<file path="config.mk">
export PLATFORM = asap7
export DESIGN_NAME = regfile_write_arbiter_flat
export DESIGN_NICKNAME = d
export VERILOG_FILES = /design/src/rtl/regfile_write_arbiter_if.sv /design/src/rtl/regfile_write_arbiter.sv /design/src/flat_wrapper.sv
export SDC_FILE = /design/constraint.sdc
export NUM_CORES = 1
export LEC_CHECK = 0
export ABC_AREA = 1
export BUFFER_PORTS_ARGS = -buffer_cell BUFx2_ASAP7_75t_R
export CORE_ASPECT_RATIO = 2
export CORE_MARGIN = 2
export CORE_UTILIZATION = 48
export CORNER = BC
export CTS_CLUSTER_SIZE = 24
export DETAILED_ROUTE_END_ITERATION = 12
export PLACE_DENSITY = 0.72
export SYNTH_ARGS = -nofsm -noshare
export SYNTH_HDL_FRONTEND = slang
export SYNTH_SLANG_ARGS = --single-unit
</file>
<file path="constraint.sdc">
# times in ps, capacitances in fF
create_clock -name clk -period 340 [get_ports clk]
set_input_delay 17 -clock clk [delete_from_list [all_inputs] [get_ports clk]]
set_output_delay 17 -clock clk [all_outputs]
set_load 2 [all_outputs]
</file>
<file path="src/rtl/regfile_write_arbiter_if.sv">
// Writeback request bus and register-file write port shared by the arbiter and its requesters.
// Requester i uses slice i of reqAddr/reqData.
interface regfile_write_arbiter_if #(
  parameter int unsigned DATA_WIDTH = 32,
  parameter int unsigned ADDR_WIDTH = 5,
  parameter int unsigned CNT_WIDTH  = 16
);
  logic [3:0]                 reqValid;
  logic [4*ADDR_WIDTH-1:0]    reqAddr;
  logic [4*DATA_WIDTH-1:0]    reqData;
  logic [3:0]                 reqReady;
  logic                       wrEnable;
  logic [ADDR_WIDTH-1:0]      wrAddr;
  logic [DATA_WIDTH-1:0]      wrData;
  logic [2**ADDR_WIDTH-1:0]   pendingMask;
  logic                       idle;
  logic [CNT_WIDTH-1:0]       conflictCount;

  modport master (
    output reqValid, reqAddr, reqData,
    input  reqReady, wrEnable, wrAddr, wrData, pendingMask, idle, conflictCount
  );

  modport slave (
    input  reqValid, reqAddr, reqData,
    output reqReady, wrEnable, wrAddr, wrData, pendingMask, idle, conflictCount
  );
endinterface

</file>
<file path="src/rtl/regfile_write_arbiter.sv">
// Funnels four writeback requesters through per-requester 1-entry buffers and a round-robin
// arbiter onto a single registered register-file write port.
module regfile_write_arbiter #(
  parameter int unsigned DATA_WIDTH = 32,
  parameter int unsigned ADDR_WIDTH = 5,
  parameter int unsigned CNT_WIDTH  = 16
) (
  input logic                    clk,
  input logic                    rst,
  regfile_write_arbiter_if.slave bus
);
  localparam int unsigned NumReq  = 4;
  localparam int unsigned NumRegs = 2**ADDR_WIDTH;

  logic [NumReq-1:0]     buf_valid_q, buf_valid_d;
  logic [ADDR_WIDTH-1:0] buf_addr_q [NumReq];
  logic [DATA_WIDTH-1:0] buf_data_q [NumReq];
  logic [1:0]            rr_ptr_q, rr_ptr_d;
  logic                  wr_en_q, wr_en_d;
  logic [ADDR_WIDTH-1:0] wr_addr_q, wr_addr_d;
  logic [DATA_WIDTH-1:0] wr_data_q, wr_data_d;
  logic [CNT_WIDTH-1:0]  conflict_q, conflict_d;

  logic                  grant_valid;
  logic [1:0]            grant_idx;
  logic [NumReq-1:0]     accept;
  logic [2:0]            num_valid;
  logic [NumRegs-1:0]    pending;

  // First valid buffer at or after rr_ptr_q, wrapping modulo 4.
  always_comb begin
    grant_valid = 1'b0;
    grant_idx   = rr_ptr_q;
    for (int k = 0; k < NumReq; k++) begin
      if (!grant_valid && buf_valid_q[rr_ptr_q + 2'(k)]) begin
        grant_valid = 1'b1;
        grant_idx   = rr_ptr_q + 2'(k);
      end
    end
  end

  // Writes to register 0 complete the handshake but never occupy the buffer.
  always_comb begin
    accept    = '0;
    num_valid = '0;
    for (int i = 0; i < NumReq; i++) begin
      accept[i] = bus.reqValid[i] && !buf_valid_q[i] &&
                  (bus.reqAddr[i*ADDR_WIDTH +: ADDR_WIDTH] != '0);
      num_valid = num_valid + 3'(buf_valid_q[i]);
    end
  end

  always_comb begin
    buf_valid_d = buf_valid_q;
    rr_ptr_d    = rr_ptr_q;
    wr_en_d     = grant_valid;
    wr_addr_d   = wr_addr_q;
    wr_data_d   = wr_data_q;
    conflict_d  = conflict_q;
    if (grant_valid) begin
      buf_valid_d[grant_idx] = 1'b0;
      rr_ptr_d               = grant_idx + 2'd1;
      wr_addr_d              = buf_addr_q[grant_idx];
      wr_data_d              = buf_data_q[grant_idx];
    end
    buf_valid_d = buf_valid_d | accept;
    if (num_valid >= 3'd2 && conflict_q != '1) begin
      conflict_d = conflict_q + CNT_WIDTH'(1);
    end
  end

  always_ff @(posedge clk) begin
    if (rst) begin
      buf_valid_q <= '0;
      rr_ptr_q    <= '0;
      wr_en_q     <= 1'b0;
      wr_addr_q   <= '0;
      wr_data_q   <= '0;
      conflict_q  <= '0;
    end else begin
      buf_valid_q <= buf_valid_d;
      rr_ptr_q    <= rr_ptr_d;
      wr_en_q     <= wr_en_d;
      wr_addr_q   <= wr_addr_d;
      wr_data_q   <= wr_data_d;
      conflict_q  <= conflict_d;
    end
  end

  // Payload is qualified by buf_valid_q, so it needs no reset.
  always_ff @(posedge clk) begin
    for (int i = 0; i < NumReq; i++) begin
      if (accept[i]) begin
        buf_addr_q[i] <= bus.reqAddr[i*ADDR_WIDTH +: ADDR_WIDTH];
        buf_data_q[i] <= bus.reqData[i*DATA_WIDTH +: DATA_WIDTH];
      end
    end
  end

  always_comb begin
    pending = '0;
    for (int i = 0; i < NumReq; i++) begin
      if (buf_valid_q[i]) begin
        pending[buf_addr_q[i]] = 1'b1;
      end
    end
    if (wr_en_q) begin
      pending[wr_addr_q] = 1'b1;
    end
    pending[0] = 1'b0;
  end

  assign bus.reqReady      = ~buf_valid_q;
  assign bus.wrEnable      = wr_en_q;
  assign bus.wrAddr        = wr_addr_q;
  assign bus.wrData        = wr_data_q;
  assign bus.pendingMask   = pending;
  assign bus.idle          = (buf_valid_q == '0) && !wr_en_q;
  assign bus.conflictCount = conflict_q;

endmodule

</file>
<file path="src/flat_wrapper.sv">
// flat-port wrapper written by rule: the top's interface ports become plain ports
module regfile_write_arbiter_flat 
#(
  parameter int unsigned DATA_WIDTH = 32,
  parameter int unsigned ADDR_WIDTH = 5,
  parameter int unsigned CNT_WIDTH  = 16
)
  (clk, rst, bus_reqValid, bus_reqAddr, bus_reqData, bus_reqReady, bus_wrEnable, bus_wrAddr, bus_wrData, bus_pendingMask, bus_idle, bus_conflictCount);
  regfile_write_arbiter_if #(.DATA_WIDTH(DATA_WIDTH), .ADDR_WIDTH(ADDR_WIDTH), .CNT_WIDTH(CNT_WIDTH)) bus_i ();
  input logic clk;
  input logic rst;
  input wire logic [$bits(bus_i.reqValid)-1:0] bus_reqValid;
  input wire logic [$bits(bus_i.reqAddr)-1:0] bus_reqAddr;
  input wire logic [$bits(bus_i.reqData)-1:0] bus_reqData;
  output wire logic [$bits(bus_i.reqReady)-1:0] bus_reqReady;
  output wire logic [$bits(bus_i.wrEnable)-1:0] bus_wrEnable;
  output wire logic [$bits(bus_i.wrAddr)-1:0] bus_wrAddr;
  output wire logic [$bits(bus_i.wrData)-1:0] bus_wrData;
  output wire logic [$bits(bus_i.pendingMask)-1:0] bus_pendingMask;
  output wire logic [$bits(bus_i.idle)-1:0] bus_idle;
  output wire logic [$bits(bus_i.conflictCount)-1:0] bus_conflictCount;
  assign bus_i.reqValid = bus_reqValid;
  assign bus_i.reqAddr = bus_reqAddr;
  assign bus_i.reqData = bus_reqData;
  assign bus_reqReady = bus_i.reqReady;
  assign bus_wrEnable = bus_i.wrEnable;
  assign bus_wrAddr = bus_i.wrAddr;
  assign bus_wrData = bus_i.wrData;
  assign bus_pendingMask = bus_i.pendingMask;
  assign bus_idle = bus_i.idle;
  assign bus_conflictCount = bus_i.conflictCount;
  regfile_write_arbiter #(.DATA_WIDTH(DATA_WIDTH), .ADDR_WIDTH(ADDR_WIDTH), .CNT_WIDTH(CNT_WIDTH)) u_core (.clk(clk), .rst(rst), .bus(bus_i));
endmodule
</file>
Yosys cells after proc, flatten, opt, wreduce, memory -nomap -nowiden

Memories as Yosys holds them, arrays and structs flattened. A register that Yosys moved wholly into a read port is not among the register bits.
Cells that the tools add are included.

Logic and storage cells: 113
RAM bits: 148
Register bits: 23
Memories kept: 2

Memory list:

| memory            | words | bits a word | read ports | clocked after Yosys merged registers in | wr ports | RTL line                    | RTL |
|---|---|---|---|---|---|---|---|
| u_core.buf_data_q | 4     | 32          | 1          | 1                                       | 4        | regfile_write_arbiter.sv:17 | `logic [DATA_WIDTH-1:0] buf_data_q [NumReq];` |
| u_core.buf_addr_q | 4     | 5           | 5          | 1                                       | 4        | regfile_write_arbiter.sv:16 | `logic [ADDR_WIDTH-1:0] buf_addr_q [NumReq];` |

$lt $le $gt $ge: 17
Bitwise operators: 8
Muxes and demuxes: 41
Reductions and logical operators: 32
$add $sub $neg: 8
Equality and inequality tests: 1

Operator list:

| cell                                                                   | number |
|---|---|
| 32-bit 2-to-1 mux                                                      | 5 |
| 32-bit OR                                                              | 4 |
| 5-bit by 6-bit < comparator with 1-bit output (second input constant)  | 5 |
| 1-bit demux with 5-bit select                                          | 5 |
| 5-bit by 1-bit >= comparator with 1-bit output (second input constant) | 5 |
| 1-bit 2-to-1 mux                                                       | 22 |
| 5-bit nonzero test                                                     | 4 |
| 1-bit logical AND                                                      | 19 |
| 16-bit by 1-bit adder with 16-bit output (second input constant)       | 1 |
| 16-bit inequality test (second input constant)                         | 1 |
| 2-bit by 3-bit < comparator with 1-bit output (second input constant)  | 5 |
| 1-bit binary-select mux with 2-bit select                              | 4 |
| 1-bit logical NOT                                                      | 8 |
| 4-bit inverter                                                         | 2 |
| 3-bit by 1-bit adder with 3-bit output                                 | 2 |
| 2-bit 2-to-1 mux                                                       | 3 |
| 2-bit by 1-bit adder with 2-bit output (second input constant)         | 2 |
| 2-bit adder (second input constant)                                    | 2 |
| 4-bit bitwise AND                                                      | 1 |
| 4-bit logical NOT                                                      | 1 |
| 4-bit 2-to-1 mux                                                       | 1 |
| 4-bit OR                                                               | 1 |
| 3-bit by 2-bit >= comparator with 1-bit output (second input constant) | 1 |
| 1-bit by 1-bit adder with 2-bit output                                 | 1 |
| other kinds (2)                                                        | 2 |

Logic depth before layout (Yosys ltp)

Gate-level depths: netlist of the first run.

Word-level depth: 20
Gate-level depth with buffers: 17
Mapped depth without buffers: 14

Worst setup path after synthesis of the first run

No wires, ideal clock.

Kind: register to register
Start point: register u_core.buf_valid_q[3]
End point: register u_core.wr_data_q[22] (netlist: u_core.bus.wrData[22]), read port of u_core.buf_data_q
Data arrival time: 284.8 ps
Path buffers: 2
Period minus slack after synthesis: 296.5 ps
Setup slack: 43.5 ps
Stages on the path, launching flop included: 16
Cell sequence: DFFHQNx1 INVx1 NOR2x1 OAI21x1 AND2x2 NOR2x1 NAND2x2 NOR2x1 OAI21x1 NAND2x2 INVx2 BUFx4f BUFx4f NAND2x1 NAND2x1 AOI21x1

Word-level cells in the longest chain between the ends: 12
Elaborated cells on any way between the ends: 21
Classes of those cells: mux: 15; reduce/logical: 6

Ends and longest elaborated chain:

| element                                              | RTL line                    | RTL |
|---|---|---|
| start: declaration                                   | regfile_write_arbiter.sv:15 | `logic [NumReq-1:0] buf_valid_q, buf_valid_d;` |
| start signal: assignment                             | regfile_write_arbiter.sv:81 | `buf_valid_q <= buf_valid_d;` |
| 1-bit binary-select mux with 2-bit select            | regfile_write_arbiter.sv:35 | `if (!grant_valid && buf_valid_q[rr_ptr_q + 2'(k)]) begin` |
| 1-bit 2-to-1 mux (implied by the code)               | regfile_write_arbiter.sv:35 |  |
| 1-bit 2-to-1 mux                                     | regfile_write_arbiter.sv:35 |  |
| 1-bit logical NOT                                    | regfile_write_arbiter.sv:35 |  |
| 1-bit logical AND                                    | regfile_write_arbiter.sv:35 |  |
| 1-bit 2-to-1 mux                                     | regfile_write_arbiter.sv:35 |  |
| 1-bit logical NOT                                    | regfile_write_arbiter.sv:35 |  |
| 1-bit logical AND                                    | regfile_write_arbiter.sv:35 |  |
| 1-bit 2-to-1 mux                                     | regfile_write_arbiter.sv:35 |  |
| 1-bit logical NOT                                    | regfile_write_arbiter.sv:35 |  |
| 1-bit logical AND                                    | regfile_write_arbiter.sv:35 |  |
| 2-bit 2-to-1 mux or 1-bit 2-to-1 mux (tied branches) | regfile_write_arbiter.sv:35 |  |
| end: declaration                                     | regfile_write_arbiter.sv:21 | `logic [DATA_WIDTH-1:0] wr_data_q, wr_data_d;` |

Parallel ways exist; a longest one is shown, timed or not. The select of a mux whose other input is x is not followed.
A chain may end at the register's enable or synchronous reset.

Worst setup path in the final report of the first run

Start point: register u_core.rr_ptr_q[0]
End point: register u_core.wr_data_q[9] (netlist: u_core.bus.wrData[9]), read port of u_core.buf_data_q

Word-level cells in the longest chain between the ends: 12
Elaborated cells on any way between the ends: 24
Classes of those cells: add/sub: 3; mux: 15; reduce/logical: 6

Ends and longest elaborated chain:

| element                                                                         | RTL line                    | RTL |
|---|---|---|
| start: declaration                                                              | regfile_write_arbiter.sv:18 | `logic [1:0] rr_ptr_q, rr_ptr_d;` |
| start signal: assignment                                                        | regfile_write_arbiter.sv:82 | `rr_ptr_q <= rr_ptr_d;` |
| branches (longest 12 deep; another with 2-bit by 1-bit adder with 2-bit output) | n/a                         |  |

Parallel ways; which one is timed is not known. The select of a mux whose other input is x is not followed.

==> flow_metrics.tcl, run 1 <==
set metrics [dict create \
    status "completed" \
    ys_top_cells_by_area "DFFHQNx1 (36%), NAND2x1 (16%), AOI21x1 (9.8%)" \
    hold_start "rst" \
    syn_nets 1547 \
    htree_levels 1 \
    criticalPathCategory "reg2reg" \
    cp.arrival_ps 382 \
    via_per_inst 6.61 \
    via_count 14794 \
    reg2reg_depth 14 \
    tns_ps 0 \
    holdCritPathClass "in2reg" \
    fillers 1788 \
    synth_seq_cells 208 \
    clk_pin_slew_ps 15 \
    synth_top_area_frac 0.357 \
    drtIter0Drc 310 \
    syn_area_per_cell_um2 0.122 \
    max_freq_mhz 2980 \
    grt_max_degree 75 \
    final_max_slew_viol_count 0 \
    slew_headroom 0.511 \
    drtPass1Iterations 4 \
    hold_path_depth 5 \
    ys_warn_count 1 \
    cts_buffers 12 \
    switching_power_mw 2.82 \
    hpwl_um 3800 \
    io_pins 245 \
    nNetsFinal 2197 \
    whs_ps 0.157 \
    dp_cells 1784 \
    cpLargestDelayFamily "simple AND/OR/NAND/NOR gates" \
    dieWidth_um 17.3 \
    wl_m3_um 2810 \
    p_int_mw 3.13 \
    post-route-util 0.655 \
    fin_area_um2 227 \
    r2r_slack_ps 4 \
    seqPwrFrac 0.267 \
    die-height_um 30.6 \
    mostFrequentLayoutCell "BUFx2" \
    comb_power_share 0.622 \
    slowest_stage "DFFHQNx1" \
    io_buffers 243 \
    drc 0 \
    die-area_um2 530 \
    post-cts-setup-buffers 0 \
    maxCapViolCount 0 \
    setup_viol 0 \
    drive_above_1_share 0.444 \
    clock_sinks 208 \
    tightest_slew_ps 157 \
    reg2reg_to "u_core.bus.wrData[9]$_SDFFE_PP0P_" \
    layout_common_cells "BUFx2 (683), NAND2x1 (306), DFFHQNx1 (208)" \
    swShare 0.473 \
    dp_slack_ps 15.1 \
    path_cells "BUFx4f > XNOR2x2 > NAND2x1 > NAND2x1 > NOR2x1 > NOR2x1 > NAND2x2 > NAND2x2 > BUFx6f > NOR2x1 > NOR2x1 > NAND2x1 > NAND2x1 > OAI21x1" \
    cts.path.max_buffers 3 \
    ir_drop_mv 10.7 \
    grt_pass1_vias 14113 \
    antenna_cells 0 \
    overflow 0 \
    fin_crit_ps 336 \
    coreArea_um2 346 \
    powerDensity_nw_per_um2 26200 \
    syn_area_um2 170 \
    drt_wl_total_um 5110 \
    path_buf_inv 2 \
    max_stage_delay_ps 48 \
    fin_crit_sh 0.988 \
    synth_top_area_cell "DFFHQNx1" \
    syn_inst 1393 \
    crit_cells 14 \
    fin_worst_skew_ps 6.68 \
    place_area_um2 191 \
    global_route.usage.total 0.112 \
    clockPowerShare 0.110 \
    hold_path_end "u_core.bus.conflictCount[14]$_SDFFE_PP0P_" \
    wl_per_cell_um 2.28 \
    path_max_fanout 34 \
    setup_slack_ps 4.11 \
    wl_m2_um 1520 \
    timing.rr.start "u_core.rr_ptr_q[0]$_SDFFE_PP0P_" \
    stdcell_count 2239 \
    synthDistinctLibCells 30 \
    rsz0062_at_grt "false" \
    cp-start-kind "flop" \
    cts_tree "built" \
    start_util 0.490 \
    grt_pass1_wl_um 7630 \
    finalHoldViolations 0 \
    syn2layout_area_growth_pct 33.6 \
    postRouteAntennaNets 0 \
    crit_path_end_kind "flop" \
    wl_m4_um 576 \
    row_count 97 \
    power_mw 5.95 \
    place.gp.congestion 0.668 \
    ys_seq_area_frac 0.357 \
    clock_latency_ps 63 \
    root_buffer "BUFx8" \
    p_leak_nw 136 \
    worstPathRequired_ps 387 \
]
[state kept, by name (all words and copies together) (netlist names)]
signal,flops
u_core.buf_addr_q,20
u_core.buf_data_q,128
u_core.buf_valid_q,4
u_core.bus.conflictCount,16
u_core.bus.wrAddr,5
u_core.bus.wrData,32
u_core.bus.wrEnable,1
u_core.rr_ptr_q,2
[how the worst max path moves through the flow]
stage	from	to	slack, ps
finish	u_core.rr_ptr_q[0]$_SDFFE_PP0P_	u_core.bus.wrData[9]$_SDFFE_PP0P_	4
floorplan	u_core.buf_valid_q[3]$_SDFF_PP0_	u_core.bus.wrData[22]$_SDFFE_PP0P_	44
CTS	u_core.rr_ptr_q[0]$_SDFFE_PP0P_	u_core.buf_valid_q[3]$_SDFF_PP0_	13
global route	u_core.rr_ptr_q[0]$_SDFFE_PP0P_	u_core.bus.wrData[8]$_SDFFE_PP0P_	3
global placement	u_core.rr_ptr_q[0]$_SDFFE_PP0P_	u_core.rr_ptr_q[1]$_SDFFE_PP0P_	22
detailed placement	u_core.rr_ptr_q[0]$_SDFFE_PP0P_	u_core.rr_ptr_q[1]$_SDFFE_PP0P_	15
[synth_stat cells (all sizes together)]
library cell	instances
NAND2	311
DFFHQN	208
OA21	144
AOI21	143
INV	131
NOR2	121
BUF	78
AND3	73
AO21	48
OAI21	42
AO221	38
AO22	24
AND2	13
AND4	4
NAND3	4
NOR3	2
XOR2	2
AND5	1
AO32	1
AOI211	1
AOI22	1
OA211	1
TIELO	1
XNOR2	1
[worst min-delay path, cell delays in order]
cell     delay, ps
BUFx2           10
BUFx2           12
INVx1           18
OAI21x1          9
AOI21x1          6
[timing repair]
action | CTS | global route
endpoints found under the setup margin | 0 | 2
hold buffers | 363 | 76
hold endpoints to repair | 155 | 34
resized for setup | 0 | 2
[area by class of cell]
class                   instances  area, um2  area share
repair buffers                714       53.1       0.234
clock buffers                  15       4.04      0.0178
clock inverters                 1     0.0729    0.000321
tie cells                       1     0.0437    0.000193
flip-flops and latches        208       60.7       0.267
inverters                     131       5.77      0.0254
multi-input cells             975       97.6       0.430
well taps                     194       5.66      0.0249
[power by group through the flow]
| stage | sequential (mW) | clock [mW] | combinational, mW |
|---|---|---|---|
| after detailed placement | 1.62 | 0 | 3.43 |
| after global routing | 1.60 | 0.678 | 3.85 |
| after floorplan | 1.58 | 0 | 2.91 |
| after CTS | 1.59 | 0.658 | 3.64 |
| final | 1.59 | 0.656 | 3.70 |
| after global placement | 1.62 | 0 | 3.40 |
[routing by layer]
metal  global-route usage  part of all wire  vias to the layer above
M7                0.00264            0.0025                        -
M6                      0                 0                        4
M5                 0.0285             0.039                        4
M4                 0.0371              0.11                      144
M3                  0.270              0.55                      976
M2                  0.200              0.30                     7760
M1                      -                 -                     5906
[cell families (layout without fill, tap and decap cells)]
family	after synthesis	count (layout)	synth area share
and+or+nand+nor	529	529	0.278
AOI/OAI and AO/OA	443	443	0.293
buffers and inverters	209	861	0.0693
DFF	208	208	0.357
xor gates and xnor gates	3	3	0.00283
other	1	1	0.000257
(Power assumes the default switching activity.)
==> run 2, diff against run 1 <==
--- a/config.mk
+++ b/config.mk
@@ -13,6 +13,7 @@
 export CORNER = BC
 export CTS_CLUSTER_SIZE = 24
 export DETAILED_ROUTE_END_ITERATION = 12
+export MAX_ROUTING_LAYER = M5
 export PLACE_DENSITY = 0.72
 export SYNTH_ARGS = -nofsm -noshare
 export SYNTH_HDL_FRONTEND = slang
==> run 2 against run 1 <==
The run now ends with hold timing, setup timing unresolved. Sequential cell count unchanged. Critical path depth decreased by 1. Worst hold slack got worse by 0.28 ps. Utilization up 0.23 points. Clock skew decreased by 0.22 ps. Total power up 1.1%. Combinational power up 1%. Fmax down 2.1%. Clock-buffer cell count is 1 higher. Non-clock buffer count rose by 5. Critical endpoint is now u_core.bus.wrData[23]$_SDFFE_PP0P_. Largest cell class unchanged.
==> flow_metrics.tcl, run 2 (synthesis results as in run 1) <==
set metrics [dict create \
    setup_slack_ps -3.01 \
    finalHoldViolations 1 \
    drtIter0Drc 334 \
    largest_register "u_core.buf_data_q" \
    crit_path_end_kind "flop" \
    timing.rr.start "u_core.buf_valid_q[3]$_SDFF_PP0_" \
    powerDensity_nw_per_um2 26400 \
    ir_drop_mv 11.4 \
    drc 0 \
    r2r_slack_ps -3 \
    wl_m3_um 2780 \
    slew_headroom 0.444 \
    holdCritPathClass "in2reg" \
    dieWidth_um 17.3 \
    rsz0062_at_grt "false" \
    wl_m4_um 564 \
    place_area_um2 191 \
    worstPathRequired_ps 388 \
    drive_above_1_share 0.446 \
    clock_sinks 208 \
    violations "hold timing, setup timing" \
    cts_buffers 12 \
    die-height_um 30.6 \
    cp-startpoint "u_core.buf_valid_q[3]$_SDFF_PP0_" \
    max_stage_delay_ps 63 \
    whs_ps -0.121 \
    status "finished, violations left" \
    slowest_stage "DFFHQNx1" \
    reg2reg_to "u_core.bus.wrData[23]$_SDFFE_PP0P_" \
    wl_m2_um 1580 \
    stdcell_count 2244 \
    fin_area_um2 228 \
    via_count 15029 \
    max_freq_mhz 2920 \
    cp-start-kind "flop" \
    crit_cells 13 \
    start_util 0.490 \
    via_per_inst 6.70 \
    fillers 1784 \
    cpLargestDelayFamily "simple AND/OR/NAND/NOR gates" \
    cts_tree "built" \
    fin_worst_skew_ps 6.46 \
    postRouteAntennaNets 0 \
    p_leak_nw 137 \
    grt_pass1_vias 14102 \
    final_max_slew_viol_count 0 \
    overflow 0 \
    path_cells "NOR2x2 > NOR2x1 > NAND2x1 > NAND2x1 > NOR2x1 > NOR2x1 > NAND2x2 > BUFx6f > AOI21x1 > NOR2x1 > NAND2x1 > NAND2x1 > AOI21x1" \
    io_buffers 243 \
    hpwl_um 3790 \
    fin_crit_ps 343 \
    reg2reg_depth 13 \
    die-area_um2 530 \
    row_count 97 \
    root_buffer "BUFx8" \
    antenna_cells 0 \
    path_buf_inv 1 \
    syn2layout_area_growth_pct 34.0 \
    htree_levels 1 \
    path_max_fanout 37 \
    clk_pin_slew_ps 17 \
    global_route.usage.total 0.147 \
    io_pins 245 \
    clock_latency_ps 63 \
    criticalPathCategory "reg2reg" \
    dp_cells 1785 \
    fin_crit_sh 1.01 \
    grt_max_degree 40 \
    place.gp.congestion 0.758 \
    cp.arrival_ps 391 \
    power_mw 6.01 \
    tightest_slew_ps 178 \
    cts.path.max_buffers 3 \
    drtPass1Iterations 4 \
    wl_per_cell_um 2.30 \
    mostFrequentLayoutCell "BUFx2" \
    coreArea_um2 346 \
    grt_pass1_wl_um 7630 \
    layout_common_cells "BUFx2 (683), NAND2x1 (306), DFFHQNx1 (207)" \
    drt_wl_total_um 5160 \
    maxCapViolCount 0 \
    crit_path_end "u_core.bus.wrData[23]$_SDFFE_PP0P_" \
    largest_reg_flops 128 \
    nNetsFinal 2202 \
    setup_viol 5 \
]
-- run 2: cell types whose count changed in the layout (fill, tap and decap cells not counted) --
cell / change
DFFHQNx2: +1
BUFx6f: +3
BUFx12: +1
BUFx3: +2
INVx3: -1
DFFHQNx1: -1
-- run 2: layout make-up --
type,instances,area (um2),area share
multi-input cells,975,97.6,0.429
flip-flops and latches,208,60.7,0.266
repair buffers,719,53.7,0.236
inverters,131,5.77,0.0253
well taps,194,5.66,0.0248
clock buffers,16,4.32,0.0189
tie cells,1,0.0437,0.000192
-- run 2: stage by stage --
| stage | util | worst slack, ps | TNS, ps |
|---|---|---|---|
| 5_1_grt | 0.657 | 4.36 | 0 |
| 3_5_place_dp | 0.551 | 17.1 | 0 |
| 2_1_floorplan | - | 43.5 | 0 |
| 3_3_place_gp | 0.551 | 20.7 | 0 |
| 6_report | 0.657 | -3.01 | -7.29 |
| 4_1_cts | 0.640 | 14.7 | 0 |
-- run 2: worst min path at each step --
stage | from | to | slack, ps | depth (start not counted)
floorplan | bus_reqData[32] | u_core.buf_data_q[1][0]$_DFFE_PP_ | 23 | 1
global placement | bus_reqData[84] | u_core.buf_data_q[2][20]$_DFFE_PP_ | 34 | 2
detailed placement | bus_reqData[84] | u_core.buf_data_q[2][20]$_DFFE_PP_ | 34 | 2
CTS | bus_reqData[4] | u_core.buf_data_q[0][4]$_DFFE_PP_ | -31 | 2
global route | rst | u_core.bus.conflictCount[14]$_SDFFE_PP0P_ | 1 | 5
finish | rst | u_core.bus.conflictCount[14]$_SDFFE_PP0P_ | -0.1 | 5
-- run 2: layer usage --
metal,track usage,up-vias,part of all wire
M1,-,5916,-
M2,0.210,7954,0.31
M3,0.262,994,0.54
M4,0.0349,165,0.11
M5,0.0346,0,0.046
M6,-,0,0
M7,-,-,0
-- run 2: where the power goes --
| group | internal, mW | switching (mW) | total, mW | leakage, nW |
|---|---|---|---|---|
| Clock | 0.355 | 0.325 | 0.680 | 4.26 |
| Sequential | 1.36 | 0.232 | 1.59 | 31.3 |
| Combinational | 1.47 | 2.28 | 3.74 | 101 |
-- run 2: worst min-delay path: stages --
cell and delay [ps]:
BUFx2 10, BUFx2 12, INVx1 18, OAI21x1 9, AOI21x1 6
-- run 2: timing repair --
action,4_1_cts,5_1_grt
setup buffers,0,3
endpoints found under the hold margin,156,33
endpoints found under the setup margin,0,28
gates resized for setup,0,5
hold buffers,363,77
==> run 3, diff against run 2 <==
--- a/config.mk
+++ b/config.mk
@@ -9,12 +9,12 @@
 export BUFFER_PORTS_ARGS = -buffer_cell BUFx2_ASAP7_75t_R
 export CORE_ASPECT_RATIO = 2
 export CORE_MARGIN = 2
-export CORE_UTILIZATION = 48
+export CORE_UTILIZATION = 55
 export CORNER = BC
 export CTS_CLUSTER_SIZE = 24
 export DETAILED_ROUTE_END_ITERATION = 12
 export MAX_ROUTING_LAYER = M5
-export PLACE_DENSITY = 0.72
+export PLACE_DENSITY = 0.8
 export SYNTH_ARGS = -nofsm -noshare
 export SYNTH_HDL_FRONTEND = slang
 export SYNTH_SLANG_ARGS = --single-unit
==> run 3 against run 2 <==
The run now ends clean. Utilization rose by 9.1 points. Critical path depth grew 2. Highest routed layer unchanged. Clock-buffer cell count did not move. Die area down 10%. Register-to-register slack better by 8 ps.
==> flow_metrics.tcl, run 3 (synthesis results as in run 1) <==
set metrics [dict create \
    ctsResizeCount 0 \
    setup_viol 0 \
    max_freq_mhz 2990 \
    criticalPathCategory "reg2reg" \
    cpLargestDelayFamily "simple AND/OR/NAND/NOR gates" \
    start_util 0.559 \
    tightest_slew_ps 144 \
    path_max_fanout 33 \
    place.gp.congestion 0.756 \
    seqPwrFrac 0.264 \
    cp.arrival_ps 380 \
    wl_m2_um 1520 \
    mostFrequentLayoutCell "BUFx2" \
    die-height_um 28.9 \
    clk_pin_slew_ps 19 \
    wl_m3_um 2860 \
    holdCritPathClass "in2reg" \
    io_buffers 243 \
    grt_pass1_wl_um 7690 \
    cts.path.max_buffers 3 \
    swShare 0.472 \
    crit_path_end_kind "flop" \
    grt_max_degree 66 \
    overflow 0 \
    finalHoldViolations 0 \
    drive_above_1_share 0.444 \
    reg2reg_depth 15 \
    via_per_inst 6.84 \
    hold_path_depth 5 \
    crit_top_cell "NOR2x1" \
    wl_m4_um 550 \
    fin_crit_ps 335 \
    drtPass1Iterations 4 \
    coreArea_um2 304 \
    io_pins 245 \
    fin_worst_skew_ps 5.87 \
    syn2layout_area_growth_pct 33.7 \
    slew_headroom 0.548 \
    largest_register "u_core.buf_data_q" \
    dieWidth_um 16.4 \
    max_stage_delay_ps 48 \
    cp-start-kind "flop" \
    slowest_stage "DFFHQNx1" \
    wl_per_cell_um 2.35 \
    clock_sinks 208 \
    p_leak_nw 137 \
    path_cells "BUFx3 > NOR2x2 > NOR2x1 > NOR2x1 > NOR2x1 > NOR2x1 > NAND2x2 > NAND2x2 > NAND2x2 > BUFx6f > NOR2x1 > NOR2x1 > NAND2x1 > NAND2x1 > AOI21x1" \
    clock_latency_ps 62 \
    htree_levels 1 \
    path_buf_inv 2 \
    post-route-util 0.748 \
    switching_power_mw 2.85 \
    final_max_slew_viol_count 0 \
    comb_power_share 0.623 \
    clockPowerShare 0.112 \
    grt_pass1_vias 14272 \
    root_buffer "BUFx8" \
    antenna_cells 0 \
    drtIter0Drc 350 \
    powerDensity_nw_per_um2 26500 \
    tns_ps 0 \
    rsz0062_at_grt "false" \
    status "completed" \
    cts_tree "built" \
    ir_drop_mv 11.0 \
    hpwl_um 3790 \
    drc 0 \
    largest_reg_flops 128 \
    die-area_um2 474 \
    worstPathRequired_ps 385 \
    p_int_mw 3.19 \
    cts_buffers 12 \
    maxCapViolCount 0 \
    via_count 15255 \
    layout_common_cells "BUFx2 (683), NAND2x1 (306), DFFHQNx1 (208)" \
    drt_wl_total_um 5250 \
    row_count 91 \
    global_route.usage.total 0.167 \
    crit_cells 15 \
    fin_crit_sh 0.985 \
    nNetsFinal 2199 \
    postRouteAntennaNets 0 \
]
==> run 3: cell types whose count changed in the layout (fill, tap and decap cells not counted), sizes merged <==
cell and delta:
BUF -3
==> run 3: final timing paths <==
path / endpoint / from / slack, ps
worst max-delay path: u_core.bus.wrData[7]$_SDFFE_PP0P_ / u_core.rr_ptr_q[0]$_SDFFE_PP0P_ / 5
worst min-delay path: u_core.buf_data_q[1][13]$_DFFE_PP_ / bus_reqData[45] / 2
worst max register to register: u_core.bus.wrData[7]$_SDFFE_PP0P_ / u_core.rr_ptr_q[0]$_SDFFE_PP0P_ / 5
worst min register to register: u_core.bus.conflictCount[13]$_SDFFE_PP0P_ / u_core.bus.conflictCount[13]$_SDFFE_PP0P_ / 37
==> run 3: power groups by stage <==
| stage | Combinational, mW | Clock [mW] | Sequential (mW) |
|---|---|---|---|
| 3_3_place_gp | 3.41 | 0 | 1.62 |
| 4_1_cts | 3.65 | 0.677 | 1.59 |
| 5_1_grt | 3.90 | 0.699 | 1.60 |
| 2_1_floorplan | 2.91 | 0 | 1.58 |
| 6_report | 3.76 | 0.679 | 1.59 |
| 3_5_place_dp | 3.43 | 0 | 1.62 |
==> run 3: tightest hold or removal path, delay by kind of cell <==
family,cells,cell delay (ps)
buf+inv,4,46
compound gates,1,15
==> run 3: per-stage QoR <==
stage / power, mW / cell area [um2] / hold WS [ps] / worst slack (ps) / instances
2_1_floorplan: 4.49 / 170 / 22.6 / 43.5 / 1393
3_3_place_gp: 5.03 / 191 / 34.1 / 19.8 / 1770
3_5_place_dp: 5.05 / 191 / 34.2 / 14.8 / 1770
4_1_cts: 5.91 / 221 / -30.0 / 15.1 / 2146
5_1_grt: 6.20 / 227 / 0.994 / 1.74 / 2229
6_report: 6.03 / 227 / 2.35 / 5.19 / 2229
==> run 3: what timing repair did <==
item                       CTS  global route
setup buffers                0             3
setup endpoints to repair    0            21
hold endpoints to repair   153            31
hold buffers               360            80
==> run 3: area by class of cell <==
type                            instances  area, um2
Multi-Input combinational cell        975       97.6
Sequential cell                       208       60.7
Timing Repair Buffer                  716       53.6
Tie cell                                1     0.0437
Tap cell                              182       5.31
Inverter                              131       5.77
Fill cell                            1403       76.5
Clock buffer                           16       4.32
==> run 3: layer usage <==
layer	part of all wire	vias up	track usage
M6	0	0	-
M7	0	-	-
M2	0.29	8064	0.230
M4	0.10	206	0.0380
M5	0.060	0	0.0477
M3	0.55	1075	0.300
M1	-	5910	-
